<file path="config.mk">
export PLATFORM = asap7
export DESIGN_NAME = dmem_access_ctrl
export DESIGN_NICKNAME = d
export VERILOG_FILES = /design/src/rtl/dmem_access_ctrl.sv
export SDC_FILE = /design/constraint.sdc
export NUM_CORES = 1
export LEC_CHECK = 0
export ABC_AREA = 1
export BUFFER_PORTS_ARGS = -buffer_cell BUFx2_ASAP7_75t_R
export CAP_MARGIN = 25
export CELL_PAD_IN_SITES_DETAIL_PLACEMENT = 0
export CELL_PAD_IN_SITES_GLOBAL_PLACEMENT = 1
export CORE_MARGIN = 2.5
export CORE_UTILIZATION = 30
export CORNER = BC
export DETAILED_ROUTE_END_ITERATION = 7
export GPL_TIMING_DRIVEN = 0
export PLACE_DENSITY_LB_ADDON = 0.1
export RECOVER_POWER = 50
export SLEW_MARGIN = 20
export SYNTH_ARGS = -nofsm -noshare
export SYNTH_HDL_FRONTEND = slang
export SYNTH_SLANG_ARGS = --single-unit
</file>
<file path="constraint.sdc">
# times in ps, capacitances in fF
create_clock -name clk -period 1034 [get_ports clk]
set_input_delay 51.7 -clock clk [delete_from_list [all_inputs] [get_ports clk]]
set_output_delay 51.7 -clock clk [all_outputs]
set_load 2 [all_outputs]
</file>
<file path="src/rtl/dmem_access_ctrl.sv">
// Data-memory access sequencer for the M stage: req/gnt/rvalid bus,
// store lane steering, load extraction, pipeline stall and bubble control.
module dmem_access_ctrl (
  input  logic        clk,
  input  logic        rst,
  input  logic        MemRead_M,
  input  logic        MemWrite_M,
  input  logic [2:0]  Funct3_M,
  input  logic [63:0] ALUResult_M,
  input  logic [63:0] WriteData_M,
  output logic        mem_req,
  output logic        mem_we,
  output logic [63:0] mem_addr,
  output logic [63:0] mem_wdata,
  output logic [7:0]  mem_wstrb,
  input  logic        mem_gnt,
  input  logic        mem_rvalid,
  input  logic [63:0] mem_rdata,
  output logic [63:0] ReadData_M,
  output logic        Stall_M,
  output logic        BubbleW,
  output logic        MisalignErr_M
);

  typedef enum logic [1:0] {
    IDLE,
    REQ,
    WAIT,
    DONE
  } state_t;

  state_t      state, state_n;
  logic        access, aligned;
  logic [1:0]  size;
  logic [7:0]  strb_c;
  logic [63:0] wdata_c;
  logic        latch, capture;

  logic [63:0] addr_q, wdata_q, rdata_q;
  logic [7:0]  wstrb_q;
  logic        we_q;
  logic [2:0]  f3_q;
  logic [63:0] shifted, ext;

  assign access = MemRead_M | MemWrite_M;
  assign size   = (Funct3_M == 3'b111) ? 2'd3 : Funct3_M[1:0];

  always_comb begin
    aligned = 1'b1;
    unique case (size)
      2'd0:    aligned = 1'b1;
      2'd1:    aligned = ~ALUResult_M[0];
      2'd2:    aligned = (ALUResult_M[1:0] == 2'b00);
      default: aligned = (ALUResult_M[2:0] == 3'b000);
    endcase
  end

  always_comb begin
    strb_c  = 8'hFF;
    wdata_c = WriteData_M;
    unique case (size)
      2'd0: begin
        strb_c  = 8'h01 << ALUResult_M[2:0];
        wdata_c = {8{WriteData_M[7:0]}};
      end
      2'd1: begin
        strb_c  = 8'h03 << ALUResult_M[2:0];
        wdata_c = {4{WriteData_M[15:0]}};
      end
      2'd2: begin
        strb_c  = 8'h0F << ALUResult_M[2:0];
        wdata_c = {2{WriteData_M[31:0]}};
      end
      default: begin
        strb_c  = 8'hFF;
        wdata_c = WriteData_M;
      end
    endcase
    if (!MemWrite_M) strb_c = 8'h00;
  end

  // Extraction works on the captured doubleword and the latched address.
  assign shifted = rdata_q >> {addr_q[2:0], 3'b000};

  always_comb begin
    ext = shifted;
    unique case (f3_q)
      3'b000:  ext = {{56{shifted[7]}}, shifted[7:0]};
      3'b001:  ext = {{48{shifted[15]}}, shifted[15:0]};
      3'b010:  ext = {{32{shifted[31]}}, shifted[31:0]};
      3'b100:  ext = {56'd0, shifted[7:0]};
      3'b101:  ext = {48'd0, shifted[15:0]};
      3'b110:  ext = {32'd0, shifted[31:0]};
      default: ext = shifted;
    endcase
  end

  always_comb begin
    state_n       = state;
    mem_req       = 1'b0;
    mem_we        = 1'b0;
    mem_addr      = 64'd0;
    mem_wdata     = 64'd0;
    mem_wstrb     = 8'h00;
    ReadData_M    = 64'd0;
    Stall_M       = 1'b0;
    MisalignErr_M = 1'b0;
    latch         = 1'b0;
    capture       = 1'b0;
    if (!rst) begin
      unique case (state)
        IDLE: begin
          if (access && !aligned) begin
            MisalignErr_M = 1'b1;
          end else if (access) begin
            latch     = 1'b1;
            mem_req   = 1'b1;
            mem_we    = MemWrite_M;
            mem_addr  = {ALUResult_M[63:3], 3'b000};
            mem_wdata = wdata_c;
            mem_wstrb = strb_c;
            Stall_M   = 1'b1;
            if (mem_gnt) state_n = MemWrite_M ? DONE : WAIT;
            else         state_n = REQ;
          end
        end
        REQ: begin
          mem_req   = 1'b1;
          mem_we    = we_q;
          mem_addr  = {addr_q[63:3], 3'b000};
          mem_wdata = wdata_q;
          mem_wstrb = wstrb_q;
          Stall_M   = 1'b1;
          if (mem_gnt) state_n = we_q ? DONE : WAIT;
        end
        WAIT: begin
          Stall_M = 1'b1;
          if (mem_rvalid) begin
            capture = 1'b1;
            state_n = DONE;
          end
        end
        DONE: begin
          ReadData_M = we_q ? 64'd0 : ext;
          state_n    = IDLE;
        end
        default: state_n = IDLE;
      endcase
    end
  end

  assign BubbleW = Stall_M | MisalignErr_M;

  always_ff @(posedge clk or posedge rst) begin
    if (rst) begin
      state   <= IDLE;
      addr_q  <= 64'd0;
      wdata_q <= 64'd0;
      wstrb_q <= 8'h00;
      we_q    <= 1'b0;
      f3_q    <= 3'b000;
      rdata_q <= 64'd0;
    end else begin
      state <= state_n;
      if (latch) begin
        addr_q  <= ALUResult_M;
        wdata_q <= wdata_c;
        wstrb_q <= strb_c;
        we_q    <= MemWrite_M;
        f3_q    <= Funct3_M;
      end
      if (capture) rdata_q <= mem_rdata;
    end
  end

endmodule
</file>
=== Word level (Yosys, flattened, before mapping) ===
Index checks and enable logic that the tools add are counted.
Widths: inputs -> output; s select.

* Bits of input ports: 201
* Flip-flop bits (word level): 206
* Output and inout port bits: 205

* Multiplexer cells: 47
* Reduce and logical (&&, ||, !) cells: 9
* Bitwise gates (word level): 4
* Shifts and indexed selects: 4
* Equal/unequal tests: 15

{| class="wikitable"
|+ Operator list
! kind !! number
|-
| $mux 64 || 9
|-
| $pmux 64 s6 || 1
|-
| $pmux 64 s2 || 2
|-
| $pmux 64 s3 || 1
|-
| $shr 64x6->64 || 1
|-
| $mux 8 || 4
|-
| $pmux 8 s3 || 1
|-
| $mux 1 || 17
|-
| $pmux 8 s2 || 1
|-
| $eq 3x3->1 const B || 4
|-
| $mux 2 || 6
|-
| $ne 2x2->1 const B || 4
|-
| $pmux 2 s4 || 1
|-
| $shl 1x3->8 const A || 1
|-
| $shl 2x3->8 const A || 1
|-
| $shl 4x3->8 const A || 1
|-
| $eq 2x2->1 const B || 3
|-
| $logic_not 2->1 || 3
|-
| $logic_not 3->1 || 2
|-
| $pmux 1 s2 || 3
|-
| $reduce_and 5->1 || 1
|-
| $eq 2x1->1 const B || 2
|-
| $eq 3x1->1 const B || 1
|-
| $eq 3x2->1 const B || 1
|-
| 6 further kinds || 8
|}

=== Logic depth before layout (Yosys ltp) ===
Gate-level depths: netlist of the first run.

* Word-level depth: 10
* Mapped depth: 11

=== Least setup slack after synthesis of the first run ===
Ideal clock, no wire load.

* Path kind: in2out
* Start point: in rst
* End point: out ReadData_M[11]
* Path slack: 325.1 ps
* Required time: 982.3 ps
* Cell stages on the path: 6
* Buffers on the path: 2
* Data arrival time: 657.2 ps
* Cell sequence: BUFx2 -> INVx1 -> AND3x1 -> INVx1 -> BUFx2 -> AOI21x1

* Longest elaborated chain between the ends: 1

{| class="wikitable"
|+ RTL lines
! what !! RTL line !! text
|-
| start: declaration || 5 || <nowiki>input logic rst,</nowiki>
|-
| $mux 64 || 110 || <nowiki>if (!rst) begin</nowiki>
|-
| end: declaration || 19 || <nowiki>output logic [63:0] ReadData_M,</nowiki>
|}

No other way between the ends.

=== Final worst setup path of the first run ===
* Start point: in rst
* End point: out ReadData_M[62]

Same word-level chain as after synthesis.

==> metrics, run 1 <==
post-CTS sizing 0; gpl congestion 0.615; clock latency on the worst-skew pair 63 ps; max_slew headroom 0.458; top post-synthesis cells by count 210 x AO21x1, 206 x DFFASRHQNx1, 179 x OAI21x1; Layout Nets about 2500; vias per inst 7.23; synth-to-layout area growth 27.7%; kind of critical path input port to output port; DRT antenna net count 0; DRT iter0 DRCs 310; Yosys top cell area share 0.366; pre-CTS setup slack 688 ps; Max VDD drop 1.90 mV; Chip Width 31.7 um; crit-path max FO 30; Seq cells post-synth about 200; WP data arrival approximately 370 ps; setup ws final 617 ps; Worst EP required 982 ps; max-cap violation count 0; Pre-antenna DRT Iters 4; DRC 0; critical register-to-register path startpoint state[1]; final wirelength 8270 um; min cycle time layout 417 ps; final worst path period share 0.404; final clock skew 4.64 ps; Die Area 1000 um2; final hold violations 0; ranking of synthesized cells by area DFFASRHQNx1 37%, OAI21x1 9.8%, OAI22x1 8.7%; synthesized area around 210 um2; setup TNS 0 ps; clock buffer depth 3; DR vias 18800; Num CTS Buffers 15; Pins Over Slew Limit 0; Clock transition at path regs 11 ps; Mapped Avg Cell Area 0.134 um2; count leader, synth AO21x1; grt total ovfl 0; port buffer count 398; CTS tree built; die height 31.7 um; cell taking the most area after synthesis DFFASRHQNx1; final setup vio count 0; vias in the first global route 17400; critical path capture point type output port; half-perimeter wire length after placement 6770 um; WHS Endpoint rdata_q[62]; crit start category input port; worst hold path type input port to flip-flop; flop-to-flop setup slack 757 ps; fraction of layout cells with a size suffix above 1 0.377; CTS Sinks just over 200; Worst-Margin Slew 173 ps; Syn. warnings 1; Starting Density 0.303; clk root buf BUFx8; core area 704 um2; largest net degree at the start of global routing 45; Max Clock Freq approximately 2400 MHz; routed len/inst 3.18 um; Async S/R FF share, synth 1.00; Post-synth top flop DFFASRHQNx1; post-synthesis instance total 1597; reg2reg path depth 9; sequential fraction of the synthesis area 0.366; GRT Total Usage 0.0951; io pins between 400 and 500; number of H-tree levels 1; status completed; Critical R2R Capture addr_q[4]; # diodes 0; Lkg Pwr 133 nW; Synth cell types 34; RSZ-0062 raised after global routing no; row cnt 98; first-pass GRT wire length around 12000 um; P per Cell Area a little under 8000 nW/um2; Worst Hold Launch mem_rdata[62]; Hold Crit Depth 2
[logic make-up after synthesis]
| group | synth area share |
|---|---|
| AOI/OAI and AO/OA | 0.406 |
| and+or+nand+nor | 0.136 |
| buffers and inverters | 0.0915 |
| DFF | 0.366 |
| other | 0.000410 |
[metal layers]
metal,up-vias,track usage,wire [um]
M7,-,0,0
M6,0,0,3
M5,8,0.0361,533
M4,280,0.0477,976
M3,1154,0.181,3710
M2,10600,0.203,3050
M1,6762,-,-
[worst max-delay path by stage]
stage,from,endpoint,depth (start not counted)
3_3_place_gp,rst,ReadData_M[58],7
6_report,rst,ReadData_M[62],8
2_1_floorplan,rst,ReadData_M[11],6
4_1_cts,addr_q[2],ReadData_M[58],8
3_5_place_dp,rst,ReadData_M[58],8
5_1_grt,rst,ReadData_M[62],8
[layout make-up]
cell class / count / area, um2
Timing Repair Buffer: 524 / 38.2
Multi-Input combinational cell: 1094 / 116
Buffer: 149 / 12.2
Inverter: 146 / 6.50
Clock inverter: 2 / 0.146
Clock buffer: 21 / 5.50
Fill cell: 3881 / 432
Tie cell: 209 / 9.14
Tap cell: 246 / 7.17
Sequential cell: 206 / 78.1
[stage by stage]
step	power (mW)	hold WS (ps)	util	instance area, um2	instances
3_3_place_gp	1.84	39.6	0.367	259	2448
4_1_cts	2.11	0.110	0.390	275	2597
5_1_grt	2.17	1.36	0.387	273	2597
3_5_place_dp	1.84	39.9	0.370	260	2453
6_report	2.10	4.57	0.387	273	2597
2_1_floorplan	1.60	38.6	-	223	1804
[critical path: stages]
cell,delay (ps)
BUFx2,23
INVx1,70
BUFx2,63
AND3x1,31
INVx1,32
BUFx2,43
AOI21x1,21
BUFx2,20
[state kept, by name (all words and copies together) (netlist names)]
signal   count
rdata_q     64
wstrb_q      8
wdata_q     64
we_q         1
state        2
addr_q      64
f3_q         3
[power breakdown]
| part | leakage, nW | switching (mW) | internal [mW] |
|---|---|---|---|
| combinational | 104 | 0.673 | 0.503 |
| clock | 5.50 | 0.117 | 0.149 |
| sequential | 24.2 | 0.139 | 0.517 |
| total | 133 | 0.929 | 1.17 |
[repair_timing]
| action | 4_1_cts | 5_1_grt |
|---|---|---|
| setup buffers | 0 | 0 |
| hold buffers | 121 | 0 |
| endpoints found under the setup margin | 0 | 0 |
| hold endpoints to repair | 121 | 0 |
[layout by cell type, fill, tap and decap left out, types with 4 or more instances in the layout]
master | synthesis | layout
AND2x2 | 41 | 41
AND3x1 | 22 | 22
AO21x1 | 210 | 210
AO221x1 | 4 | 4
AOI21x1 | 102 | 102
AOI221x1 | 13 | 13
AOI22x1 | 4 | 4
BUFx16f | 0 | 12
BUFx2 | 107 | 644
BUFx3 | 14 | 12
BUFx4f | 7 | 4
BUFx6f | 20 | 14
BUFx8 | 0 | 5
DFFASRHQNx1 | 206 | 206
INVx1 | 141 | 141
NAND2x1 | 171 | 172
NOR2x1 | 63 | 63
OA21x2 | 126 | 126
OAI21x1 | 179 | 179
OAI22x1 | 127 | 127
OR2x2 | 14 | 14
TIEHIx1 | 1 | 206
Note: power is estimated with default switching activity, not from simulation.
==> inputs of run 2 (changes only) <==
- clock period: 1034 -> 380 ps (I/O delays scaled with it)
==> run 2 against run 1 <==
Net effect:
- non-clock buffer count rose by 467
- routed wire length is 3.9% higher
- power increased to 2.9 times the previous value
- sequential cell count is the same
- sequential share of layout area fell by 3.2 points
- hold slack worse by 1.8 ps
- final cell count rose by 18%
- sequential power grew to 2.7 times the previous value
- global-route usage up 0.37 points
- count of clock-buffer cells in the layout grew 2
- worst setup slack lost 580 ps
- via count grew 11%
==> metrics, run 2 (same netlist as run 1, synthesis figures left out) <==
Largest regs addr_q (64), rdata_q (64), wdata_q (64); DRT iter0 DRCs 370; Max VDD drop 5.39 mV; clock latency on the worst-skew pair 65 ps; setup bufs post-CTS 0; worst hold path type input port to flip-flop; Sw Ratio 0.431; final hold violations 0; critical path capture point type output port; Layout Nets 3013; Worst EP required around 360 ps; gpl congestion 0.613; Max Clock Freq 2890 MHz; Hold-fix buffers, CTS 498; max_slew headroom 0.0409; kind of critical path flip-flop to output port; Chip Width 31.7 um; max-cap violation count 0; min cycle time layout 346 ps; switching power 2.62 mW; routed len/inst 2.80 um; fraction of layout cells with a size suffix above 1 0.481; Starting Density 0.303; port buffer count 398; DRC 0; io pins 406; vias in the first global route 19300; setup TNS 0 ps; largest net degree at the start of global routing 74; Num CTS Buffers 15; WP data arrival approximately 330 ps; row cnt between 90 and 100; final clock skew 7.50 ps; Filler cells 4123; M2 WL 3080 um; Finished Layout Cells around 3100; CTS tree built; Pins Over Slew Limit 0; Lkg Pwr ~160 nW; clock buffer depth 3; P per Cell Area 19800 nW/um2; grt total ovfl 0; CTS Sinks 206; number of H-tree levels 1; core area 704 um2; vias per inst 6.80; DR vias 20900; Logic pwr share 0.586; register share of total power 0.294; most frequent cells in the layout 1111 x BUFx2, 210 x AO21x1, 206 x DFFASRHQNx1, 206 x TIEHIx1, 179 x OAI21x1; clock power share 0.121; GRT Total Usage 0.0988; M4 WL post-DR 970 um; status completed; final setup vio count 0; Int Power approximately 3.5 mW; final wirelength 8590 um; final worst path period share 0.909; clk root buf BUFx8; Die Area about 1000 um2; most common cell after layout, fill and taps aside BUFx2; # diodes 0; RSZ-0062 raised after global routing no; Multi-input gate area 116 um2; post-CTS sizing 0; M3 WL post-DR about 4000 um; crit start category flip-flop; die height 31.7 um; DRT antenna net count 0; synth-to-layout area growth 44.0%; Clock transition at path regs 14 ps; first-pass GRT wire length around 12000 um; half-perimeter wire length after placement 6730 um; Placed Instances 2450; Worst-Margin Slew about 300 ps; crit-path max FO 10; register area 78.1 um2; Pre-antenna DRT Iters 4
run 2: final cells by class:
cell class                 count  share of cell area
multi-input combinational   1094               0.376
sequential                   206               0.254
timing repair buffer         991               0.235
buffer                       149              0.0404
tie                          209              0.0297
tap                          246              0.0233
inverter                     146              0.0214
clock buffer                  23              0.0185
clock inverter                 2             0.00128
run 2: power by group through the flow:
stage	Combinational, mW	Clock (mW)	Sequential [mW]
5_1_grt	3.72	0.774	1.81
2_1_floorplan	2.60	0	1.74
6_report	3.57	0.735	1.79
4_1_cts	3.55	0.751	1.79
3_5_place_dp	3.20	0	1.80
3_3_place_gp	3.18	0	1.81
run 2: per-stage QoR:
step	area (um2)	power [mW]	util	hold WS, ps	worst slack (ps)
3_3_place_gp	259	4.99	0.367	34.6	-47.3
3_5_place_dp	259	5.00	0.368	34.8	106
6_report	307	6.09	0.436	2.79	34.4
4_1_cts	302	6.09	0.428	-20.6	32.3
2_1_floorplan	223	4.33	-	20.5	45.5
5_1_grt	307	6.31	0.436	0.0461	20.8
run 2: worst max-delay path, cell delays in order (launching register included):
cell         delay [ps]
DFFASRHQNx1          43
BUFx6f               19
INVx4                12
NOR2x1               12
OAI21x1              14
AOI21x1              13
OAI21x1              43
NAND2x2              23
INVx3                19
BUFx6f               21
AOI21x1              13
BUFx2                20
run 2: worst paths after layout:
path,from,end,slack (ps),depth (start not counted)
worst min register to register,wstrb_q[3],wstrb_q[3],40,1
min in group asynchronous,rst,wdata_q[60],3,4
worst min-delay path,WriteData_M[19],wdata_q[19],3,5
worst max-delay path,addr_q[0],ReadData_M[23],34,11
worst max register to register,state[1],addr_q[59],90,10
max in group asynchronous,rst,rdata_q[0],103,6
run 2: layer usage:
| layer | share of wire | up-vias | global-route usage |
|---|---|---|---|
| M7 | 0 | - | 0 |
| M6 | 0 | 0 | 0 |
| M5 | 0.057 | 2 | 0.0334 |
| M4 | 0.11 | 273 | 0.0461 |
| M3 | 0.47 | 1190 | 0.197 |
| M2 | 0.36 | 11700 | 0.207 |
| M1 | - | 7698 | - |
==> inputs of run 3 (changes only) <==
- RECOVER_POWER: 50 -> default
==> run 3 against run 2 <==
Net effect:
- count of clock-buffer cells in the layout is the same
- design area grew 0.37%
- maximum frequency hardly changed
- first-iteration DRC count shrank 7.6%
- hold slack got worse by 0.29 ps
==> metrics, run 3 (same netlist as run 1, synthesis figures left out) <==
status completed; crit-path max FO 10; worst hold path type input port to flip-flop; routed len/inst 2.80 um; row cnt a little under 100; dpl cell area about 260 um2; Layout Nets ~3000; final wirelength about 8600 um; Pre-antenna DRT Iters 4; Multi-input gate area approximately 120 um2; GRT Total Usage 0.0988; Max Clock Freq 2900 MHz; final clock skew 7.57 ps; DRC 0; vias in the first global route slightly below 20000; final setup vio count 0; DRT antenna net count 0; core area 704 um2; io pins 406; number of H-tree levels 1; # diodes 0; max_slew headroom 0.408; DR vias approximately 21000; crit start category flip-flop; most frequent cells in the layout 1098 x BUFx2, 210 x AO21x1, 206 x DFFASRHQNx1, 206 x TIEHIx1, 179 x OAI21x1; first-pass GRT wire length 12200 um; die height 31.7 um; Die Area 1000 um2; DRT iter0 DRCs between 300 and 400; setup bufs post-CTS 0; final worst path period share 0.909; synth-to-layout area growth 44.6%; register area 78.1 um2; Worst EP required 361 ps; Final Instance Area 309 um2; kind of critical path flip-flop to output port; P per Cell Area roughly 20000 nW/um2; RSZ-0062 raised after global routing no; Clock transition at path regs 15 ps; vias per inst 6.78; Pins Over Slew Limit 0; clk root buf BUFx8; clock buffer depth 3; Starting Density 0.303; gpl congestion 0.613; post-CTS sizing 0; WP data arrival 326 ps; Num CTS Buffers 15; Chip Width 31.7 um; Largest regs addr_q (64), rdata_q (64), wdata_q (64); grt total ovfl 0; max-cap violation count 0; port buffer count between 300 and 400; largest net degree at the start of global routing 74; Worst-Margin Slew between 150 and 200 ps; final hold slack 2.50 ps; Lkg Pwr 157 nW; fraction of layout cells with a size suffix above 1 0.481; CTS Sinks 206; min cycle time layout 345 ps; most common cell after layout, fill and taps aside BUFx2; CTS tree built; clock latency on the worst-skew pair 65 ps; critical path capture point type output port; Filler cells 4113; half-perimeter wire length after placement 6730 um; Max VDD drop 5.40 mV; final hold violations 0
## run 3: cell types whose count changed in the layout (fill, tap and decap cells not counted)
cell / change
BUFx2: -13
BUFx6f: +6
BUFx4f: +3
BUFx16f: +2
BUFx3: +2
NAND2x1: -1
NAND2x2: +1
## run 3: timing repair
action                                 CTS  global route
endpoints found under the hold margin  252            94
hold buffers                           498            93
setup endpoints to repair                0             0
## run 3: final timing paths
path                                   to  depth (start not counted)  slack [ps]             from
setup / recovery           ReadData_M[23]                         11          35        addr_q[0]
hold / removal                wdata_q[19]                          5           3  WriteData_M[19]
setup reg to reg               addr_q[59]                         10         126         state[1]
hold reg to reg                wstrb_q[3]                          1          40       wstrb_q[3]
max in group asynchronous      rdata_q[0]                          6         222              rst
min in group asynchronous     wdata_q[60]                          4           4              rst
## run 3: worst max-delay path, cell delays in order, from the launching register on
cell         delay [ps]
DFFASRHQNx1          43
BUFx6f               19
INVx4                12
NOR2x1               12
OAI21x1              14
AOI21x1              13
OAI21x1              43
NAND2x2              23
INVx3                19
BUFx6f               21
AOI21x1              13
BUFx2                20
## run 3: through the flow
step / instances / power, mW / utilization / setup TNS (ps) / setup slack [ps]
global route: 3066 / 6.32 / 0.438 / 0 / 20.8
detailed placement: 2450 / 5.00 / 0.368 / 0 / 106
floorplan: 1804 / 4.33 / - / 0 / 45.5
finish: 3066 / 6.10 / 0.438 / 0 / 34.6
CTS: 2973 / 6.09 / 0.428 / 0 / 32.3
global placement: 2448 / 4.99 / 0.367 / -1897 / -47.3
## run 3: power breakdown
group          switching, mW  internal [mW]  total [mW]
combinational           1.93           1.65        3.58
clock                  0.321          0.415       0.736
sequential             0.379           1.41        1.79
## run 3: metal layers
metal,vias up,global-route usage,wire length [um],part of all wire
M7,-,0,0,0
M6,0,0,0,0
M5,2,0.0334,489,0.057
M4,280,0.0461,952,0.11
M3,1132,0.197,4040,0.47
M2,11700,0.207,3100,0.36
M1,7698,-,-,-
## run 3: final cells by class
cell class / count / share of cell area
Multi-Input combinational cell: 1094 / 0.375
Sequential cell: 206 / 0.253
Timing Repair Buffer: 991 / 0.236
Buffer: 149 / 0.0422
Tie cell: 209 / 0.0296
Tap cell: 246 / 0.0232
Inverter: 146 / 0.0213
Clock buffer: 23 / 0.0184
Clock inverter: 2 / 0.00128
